File: config.mk
export PLATFORM = ihp-sg13g2
export DESIGN_NAME = mixed_encoder_low
export DESIGN_NICKNAME = d
export VERILOG_FILES = /design/src/rtl/mixed_encoder_low.sv
export SDC_FILE = /design/constraint.sdc
export NUM_CORES = 1
export LEC_CHECK = 0
export BUFFER_PORTS_ARGS = -buffer_cell sg13g2_buf_1
export CORE_MARGIN = 20
export CORE_UTILIZATION = 32
export DETAILED_ROUTE_END_ITERATION = 12
export GPL_TIMING_DRIVEN = 0
export MAX_ROUTING_LAYER = Metal4
export SLEW_MARGIN = 5
export SYNTH_ARGS = -nofsm -noshare
export SYNTH_HDL_FRONTEND = slang
export SYNTH_SLANG_ARGS = --single-unit
File: constraint.sdc
create_clock -name clk -period 1.1 [get_ports clk]
set_input_delay 0 -clock clk [delete_from_list [all_inputs] [get_ports clk]]
set_output_delay 0 -clock clk [all_outputs]
set_load 0.05 [all_outputs]
File: src/rtl/mixed_encoder_low.sv
// Registered 4-to-2 priority encoder for active-low request lines.
// Each falling edge on a synchronised req_n line becomes a pending event;
// pending events are drained one code per handshake in priority order.
module mixed_encoder_low #(
    parameter int SYNC_STAGES = 2,    // synchroniser depth on req_n, 2..4
    parameter bit PRIO_HIGH   = 1'b0  // 0: lowest index first, 1: highest index first
) (
    input  logic       clk,
    input  logic       rst_n,
    input  logic [3:0] req_n,
    input  logic       out_ready,
    output logic       out_valid,
    output logic [1:0] code,
    output logic       multi,
    output logic       ovf
);

    typedef enum logic {
        IDLE = 1'b0,
        HOLD = 1'b1
    } state_t;

    state_t     state;
    state_t     state_nxt;

    logic [3:0] sync_q [SYNC_STAGES];
    logic [3:0] s;
    logic [3:0] prev;
    logic [3:0] evt;

    logic [3:0] pend;
    logic [3:0] pend_nxt;
    logic [3:0] grant_clr;
    logic [1:0] sel;
    logic [1:0] code_nxt;
    logic       multi_nxt;
    logic       ovf_nxt;
    logic       load;

    // Priority pick over a request vector; the direction is fixed by PRIO_HIGH.
    function automatic logic [1:0] pick(input logic [3:0] v);
        logic [1:0] r;
        r = 2'd0;
        if (PRIO_HIGH) begin
            for (int i = 0; i < 4; i++) begin
                if (v[i]) r = i[1:0];
            end
        end else begin
            for (int i = 3; i >= 0; i--) begin
                if (v[i]) r = i[1:0];
            end
        end
        return r;
    endfunction

    // True when more than one bit of v is set.
    function automatic logic several(input logic [3:0] v);
        return (v & (v - 4'd1)) != 4'd0;
    endfunction

    assign s         = sync_q[SYNC_STAGES-1];
    assign evt       = prev & ~s;  // high->low on the synchronised line
    assign out_valid = (state == HOLD);

    // Synchroniser chain plus one-cycle-old copy for edge detection; idle level is all-ones.
    always_ff @(posedge clk or negedge rst_n) begin
        if (!rst_n) begin
            for (int i = 0; i < SYNC_STAGES; i++) begin
                sync_q[i] <= 4'b1111;
            end
            prev <= 4'b1111;
        end else begin
            sync_q[0] <= req_n;
            for (int i = 1; i < SYNC_STAGES; i++) begin
                sync_q[i] <= sync_q[i-1];
            end
            prev <= s;
        end
    end

    // Next-state, code load and pending-set update; a new event beats the grant clear.
    always_comb begin
        state_nxt = state;
        code_nxt  = code;
        multi_nxt = multi;
        grant_clr = 4'b0000;
        load      = 1'b0;
        sel       = pick(pend);

        case (state)
            IDLE: begin
                if (pend != 4'b0000) load = 1'b1;
            end
            HOLD: begin
                if (out_ready) begin
                    if (pend != 4'b0000) load = 1'b1;
                    else                 state_nxt = IDLE;
                end
            end
            default: state_nxt = IDLE;
        endcase

        if (load) begin
            state_nxt = HOLD;
            code_nxt  = sel;
            multi_nxt = several(pend);
            grant_clr = 4'b0001 << sel;
        end

        pend_nxt = evt | (pend & ~grant_clr);
        ovf_nxt  = ovf | (|(evt & pend & ~grant_clr));
    end

    // Control and output registers.
    always_ff @(posedge clk or negedge rst_n) begin
        if (!rst_n) begin
            state <= IDLE;
            pend  <= 4'b0000;
            code  <= 2'd0;
            multi <= 1'b0;
            ovf   <= 1'b0;
        end else begin
            state <= state_nxt;
            pend  <= pend_nxt;
            code  <= code_nxt;
            multi <= multi_nxt;
            ovf   <= ovf_nxt;
        end
    end

endmodule

Word level (Yosys, flattened, before mapping). Index checks and enable logic that the tools add are counted. W data, S select, Z words.

Flip-flop bits (word level): 21. Bits in latches: 0. Bits in writable memories: 0. Memory bits (read-only): 0. Bits of input ports: 7. Output and inout bits: 5. Word-level logic and storage cells: 34. Memories kept: 0.

$add $sub $neg: 1. $mul: 0. Div/mod/pow operators: 0. Magnitude comparators: 0. Equality and inequality tests: 0. Shift operators: 1. Multiplexer cells: 11. Bitwise operators: 10. Reductions and logical operators: 3.

Operators with widths (number): $and A4 B4 Y4 (5); $mux W2 (4); $not A4 Y4 (2); $reduce_bool A4 Y1 (2); $mux W1 (5); $mux W4 (1); $or A4 B4 Y4 (1); $reduce_or A4 Y1 (1); $shl A1 B2 Y4 const A (1); $sub A4 B1 Y4 const B (1); $pmux W1 S2 (1); $not A1 Y1 (1); $or A1 B1 Y1 (1).

Logic depth before layout (Yosys ltp). Gate-level depths: netlist (run 1).

Depth after elaboration: 10. Mapped depth: 5. Gate-level depth less buffers: 4.

Least setup slack after synthesis (run 1). Ideal clock, no wire load.

Path kind: reg2reg. Start point: reg state, in the netlist out_valid. End point: reg ovf. Setup time: 128 ps. Arrival: 702 ps. Data required time: 972 ps. Slack: 270 ps. Stages on the path, launching flop included: 6. Buffers on the path: 1. Period minus slack after synthesis: 830 ps. Cells stage by stage: dfrbpq_1 -> nand2b_2 -> buf_8 -> a21oi_2 -> a221oi_1 -> o21ai_1.

Longest elaborated chain between the ends: 7.

Ends and longest elaborated chain: start, declared (RTL line 23) `state_t state;`; start signal, assigned (RTL line 123) `state <= state_nxt;`; $not A1 Y1; $pmux W1 S2 (*) (RTL line 90) `case (state)`; $mux W4 (*) (RTL line 103) `if (load) begin`; $not A4 Y4 (*) (RTL line 111) `ovf_nxt = ovf | (|(evt & pend & ~grant_clr));`; $and A4 B4 Y4 (*) (RTL line 111); $reduce_or A4 Y1 (*) (RTL line 111); $or A1 B1 Y1 (*) (RTL line 111); via ovf_nxt (RTL line 37) `logic ovf_nxt;`; end signal, assigned (RTL line 127) `ovf <= ovf_nxt;`; end, declared (RTL line 15) `output logic ovf`.

The timed path passes the listed nets; every way through them passes the cells marked *. A chain may end at the register's enable or synchronous reset.

Final worst setup path (run 1). Ends and elaborated chain as after synthesis.

==> results.toml, run 1 <==
[run_status]
status = "complete, no violations"

[logic_synthesis]
synth_seq_area_share_pct = 70.8
yosysUniqueCellTypes = 18
synth-seq-cells = 21
syn-num-nets = 74
synth_warnings = 1
yosys-top-cells-area = "dfrbpq_1, o21ai_1, inv_1"
synthCells = 67
yosys.area.top_type = "dfrbpq_1"
synth_top_area_share_pct = 70.8
synth_area_um2 = 1450
syn_avg_cell_area_um2 = 21.7

[clock_tree]
cts_tree = "built"
root_buffer = "buf_2"
clock_sinks = 21
clk_latency_ns = 0.19
cts.clk_slew.worst_paths_ns = 0.07
numCtsBuffers = 5
ctsLongestPathBuffers = 2
cts_setup_buffers = 0
h-tree-depth = 2

[floorplanning]
initial_core_util_pct = 33.7
dieArea_um2 = 11500
num_rows = 17
die_h_um = 107
core_um2 = 4320
fp.dieW_um = 107
n_tap_cell = 0
io_pins = 12

[critical_path]
cp_cell_sequence = "nand2b_2 -> buf_8 -> buf_1 -> a21oi_2 -> a221oi_1 -> o21ai_1"
slowest_delay_ns = 0.22
crit_path_end_kind = "register"
cp_slowest_cell = "dfrbpq_1"
worstPathArrival_ns = 1.05
crit_fanout = 8
cp.required_ns = 1.18
crit_start = "out_valid"
path_class = "reg2reg"
crit_path_start_kind = "register"
rr_startpoint = "out_valid"

[layout]
area_growth_pct = 17.4
antenna_cells = 0
final_cell_mix = "dfrbpq_1, buf_1, inv_1"
layout_commonest_cell = "dfrbpq_1"
final_nets = 101
drive_gt1_share_pct = 11.6
final_util_pct = 39.5

[worst_hold_path]
hold_class = "in2reg"
worstHoldStart = "out_ready"

[routing]
drc_errors = 0
drt_pass1_iterations = 3
wire_per_inst_um = 19.6
postRouteAntennaNets = 0
num_vias = 489
drt-initial-drc-count = 34
via_per_inst = 5.15
drt-total-wl_mm = 1.86

[placement]
dp_hpwl_mm = 1.37
gp_congestion = 0.600
io_buffers = 11

[grt]
grt_pass1_vias = 534
overflow = 0
grt_first_pass_wirelength_mm = 3.09
grt_max_degree = 9
antenna_found_initial = 0
gr-usage-all-layers_pct = 3.72

[timing]
hold_ws_ns = 0.0319
setup_viol = 0
worstMarginPinSlew_ns = 0.225
slew_violations = 0
clock-skew-final_ns = 0.00620
final_hold_viol_count = 0
drv_fanout = 0
tns_ns = 0
slew_headroom_pct = 91.0
min_period_over_period_pct = 88.1
min_period_ns = 0.970
max_freq_ghz = 1.03
grt_setup_unrepaired = "no"

[power]
p_sw_mw = 0.266
ir_drop_mv = 3.44
leakagePower_nw = 172
power_density_nw_per_um2 = 864
finalPower_mw = 1.47
internal-power_mw = 1.21
pwr-share-seq_pct = 73.1
p_sw_share_pct = 18.1
clock_power_share_pct = 17.7
p_comb_share_pct = 9.2

[flow_run]
drv_cap = 0
power groups by stage:
stage / clock (mW) / combinational [mW] / sequential, mW
floorplan: 0 / 0.0625 / 1.12
global placement: 0 / 0.120 / 1.09
detailed placement: 0 / 0.126 / 1.09
CTS: 0.270 / 0.135 / 1.08
global route: 0.300 / 0.150 / 1.08
finish: 0.260 / 0.135 / 1.08
layout make-up:
class | count | area [um^2]
fill | 268 | 2610
sequential | 21 | 1030
clock buffer | 5 | 45.4
timing repair buffer | 20 | 191
inverter | 11 | 59.9
buffer | 1 | 23.6
multi-input combinational | 34 | 341
clock inverter | 3 | 16.3
stage by stage:
| stage | instances | instance area [um^2] | worst slack, ns |
|---|---|---|---|
| final | 95 | 1710 | 0.130 |
| after global routing | 95 | 1710 | 0.0622 |
| after CTS | 94 | 1690 | 0.133 |
| after detailed placement | 82 | 1560 | 0.155 |
| after global placement | 78 | 1530 | 0.342 |
| after floorplan | 67 | 1450 | 0.270 |
cells by family (layout without fill, tap and decap cells):
group | after synthesis | in the layout | synth area share [%]
and+or+nand+nor | 19 | 19 | 12.2
DFF | 21 | 21 | 70.8
xor gates and xnor gates | 1 | 1 | 0.999
AOI/OAI and AO/OA | 14 | 14 | 10.2
buffers and inverters | 12 | 40 | 5.74
registers in the layout, indices dropped and copies added (netlist names):
name       flops
pend           4
prev           4
s              4
sync_q         4
code           2
multi          1
out_valid      1
ovf            1
path summary, 6_finish.rpt:
path / cells past startpoint / endpoint / slack, ns
setup / recovery: 6 / ovf / 0.13
hold / removal: 3 / code[0] / 0.03
setup reg to reg: 6 / ovf / 0.13
hold reg to reg: 0 / s[2] / 0.20
max in group asynchronous: 4 / sync_q[5] / 0.20
min in group asynchronous: 2 / pend[3] / 0.37
cell usage after synthesis:
| library cell | number |
|---|---|
| nor2_1 | 1 |
| nand3_1 | 1 |
| inv_1 | 11 |
| nand2b_1 | 2 |
| nand2_1 | 5 |
| a22oi_1 | 3 |
| o21ai_1 | 8 |
| a221oi_1 | 1 |
| nor2_2 | 1 |
| a21oi_2 | 2 |
| nand2b_2 | 1 |
| xnor2_1 | 1 |
| buf_8 | 1 |
| nand3b_1 | 2 |
| or2_2 | 1 |
| dfrbpq_1 | 21 |
| or2_1 | 1 |
| nor2b_1 | 4 |
metal layers:
metal	GRT usage, %	up-vias	routed length, um
Metal4	0	0	0
Metal5	-	-	0
Metal3	4.68	2	902
Metal1	-	286	-
Metal2	6.16	201	955
worst max-delay path: cells and delay by family (launching register included):
family,cells,cell delay [ns]
and+or+nand+nor,1,0.05
buffers and inverters,2,0.23
AOI/OAI and AO/OA,3,0.37
DFF,1,0.22
repair_timing:
action,in CTS,in global routing
endpoints found under the hold margin,4,1
hold buffers,4,1
resized for setup,0,0
Power figures use the tool's default switching activity.
==> run 2, diff against run 1 <==
--- a/config.mk
+++ b/config.mk
@@ -11,6 +11,7 @@
 export DETAILED_ROUTE_END_ITERATION = 12
 export GPL_TIMING_DRIVEN = 0
 export MAX_ROUTING_LAYER = Metal4
+export REMOVE_ABC_BUFFERS = 1
 export SLEW_MARGIN = 5
 export SYNTH_ARGS = -nofsm -noshare
 export SYNTH_HDL_FRONTEND = slang
==> run 2 against run 1 <==
Setup slack better by 0.074 ns. Clock skew down 0.0022 ns. Global-route usage barely moved. Sequential cell count did not move. Critical endpoint unchanged. Largest cell class unchanged.
==> results.toml, run 2 (synthesis gave the netlist of run 1 again) <==
[run_status]
status = "complete, no violations"

[critical_path]
slowest_delay_ns = 0.22
crit_path_end_kind = "register"
worstRegToRegCells = 5
reg2reg_slack_ns = 0.20
crit_family = "compound AO/OA/AOI/OAI gates"
cp_num_buf_inv = 1
crit_path_start_kind = "register"
rr_startpoint = "out_valid"
reg2reg_to = "ovf"
cp_slowest_cell = "dfrbpq_1"
worstPathArrival_ns = 0.97
crit_fanout = 8
cp.depth = 5
cp.required_ns = 1.18
cp_cell_sequence = "nand2b_2 -> buf_1 -> a21oi_2 -> a221oi_1 -> o21ai_1"
path_class = "reg2reg"

[timing]
max_freq_ghz = 1.12
drv_fanout = 0
setup_viol = 0
final_hold_viol_count = 0
worstMarginPinSlew_ns = 0.229
min_period_ns = 0.895
slew_headroom_pct = 90.9
slew_violations = 0
min_period_over_period_pct = 81.4
grt_setup_unrepaired = "no"
tns_ns = 0
clock-skew-final_ns = 0.00404

[grt]
gr-usage-all-layers_pct = 3.75
grt_max_degree = 9
overflow = 0
antenna_found_initial = 0
grt_first_pass_wirelength_mm = 3.15
grt_pass1_vias = 525

[routing]
drt_pass1_iterations = 4
postRouteAntennaNets = 0
num_vias = 506
drt-initial-drc-count = 28
drc_errors = 0
wire_per_inst_um = 19.7
drt-total-wl_mm = 1.85
via_per_inst = 5.38

[worst_hold_path]
whs_endpoint = "code[0]"
hold_depth = 3
worstHoldStart = "out_ready"
hold_class = "in2reg"

[clock_tree]
clk_latency_ns = 0.19
ctsLongestPathBuffers = 2
numCtsBuffers = 5
h-tree-depth = 2
cts.clk_slew.worst_paths_ns = 0.06
root_buffer = "buf_2"
cts_setup_buffers = 0
cts_tree = "built"
clock_sinks = 21

[layout]
drive_gt1_share_pct = 10.6
antenna_cells = 0
fin_cells = 94
final_util_pct = 38.7
fillCellCount = 271
final_nets = 100
layout_commonest_cell = "dfrbpq_1"
area_growth_pct = 15.1
final_cell_mix = "dfrbpq_1, buf_1, inv_1"

[power]
finalPower_mw = 1.47
leakagePower_nw = 173
ir_drop_mv = 6.56
power_density_nw_per_um2 = 878
p_sw_share_pct = 18.1
clock_power_share_pct = 17.7
p_comb_share_pct = 8.9
p_sw_mw = 0.267
pwr-share-seq_pct = 73.4
internal-power_mw = 1.20

[placement]
dp.cells = 82
io_buffers = 11
gp_congestion = 0.601
dp_hpwl_mm = 1.32

[floorplanning]
n_tap_cell = 0
num_rows = 17
fp.dieW_um = 107
io_pins = 12
core_um2 = 4320
dieArea_um2 = 11500
initial_core_util_pct = 33.7
die_h_um = 107

[flow_run]
drv_cap = 0
[run 2: metal layers]
metal / track usage [%] / vias up / wire [um]
Metal5: - / - / 0
Metal4: 0 / 0 / 15
Metal3: 4.52 / 6 / 846
Metal2: 6.46 / 216 / 989
Metal1: - / 284 / -
[run 2: worst reg2reg max path, delay by kind of cell, from the launching register on]
family | cells | stage delay [ns]
AOI/OAI and AO/OA | 3 | 0.34
buffers and inverters | 1 | 0.18
DFF | 1 | 0.22
and+or+nand+nor | 1 | 0.05
[run 2: what timing repair did]
item | CTS | global route
hold endpoints to repair | 4 | 0
gates resized for setup | 0 | 0
hold buffers | 4 | 0
[run 2: per-stage QoR]
step | setup slack [ns] | instance area, um^2 | hold WS, ns
floorplan | 0.232 | 1430 | 0.0508
global placement | 0.339 | 1510 | 0.107
detailed placement | 0.220 | 1550 | 0.107
CTS | 0.202 | 1670 | 0.0216
global route | 0.0864 | 1670 | 0.00834
finish | 0.205 | 1670 | 0.0323
[run 2: area by class of cell]
class	count	area (um^2)	area share, %
Multi-Input combinational cell	34	341	20.4
Timing Repair Buffer	20	181	10.8
Sequential cell	21	1030	61.5
Clock buffer	5	45.4	2.71
Clock inverter	3	16.3	0.976
Inverter	11	59.9	3.58
[run 2: how the worst max path moves through the flow]
stage          startpoint  end  slack [ns]
3_5_place_dp    out_valid  ovf        0.22
3_3_place_gp      pend[0]  ovf        0.34
2_1_floorplan   out_valid  ovf        0.23
6_report        out_valid  ovf        0.20
5_1_grt         out_valid  ovf        0.09
4_1_cts         out_valid  ovf        0.20
[run 2: power by group through the flow]
stage | sequential (mW) | combinational [mW] | clock [mW]
after floorplan | 1.12 | 0.0585 | 0
after global placement | 1.09 | 0.116 | 0
after detailed placement | 1.09 | 0.123 | 0
after CTS | 1.08 | 0.132 | 0.276
after global routing | 1.08 | 0.146 | 0.306
final | 1.08 | 0.131 | 0.261
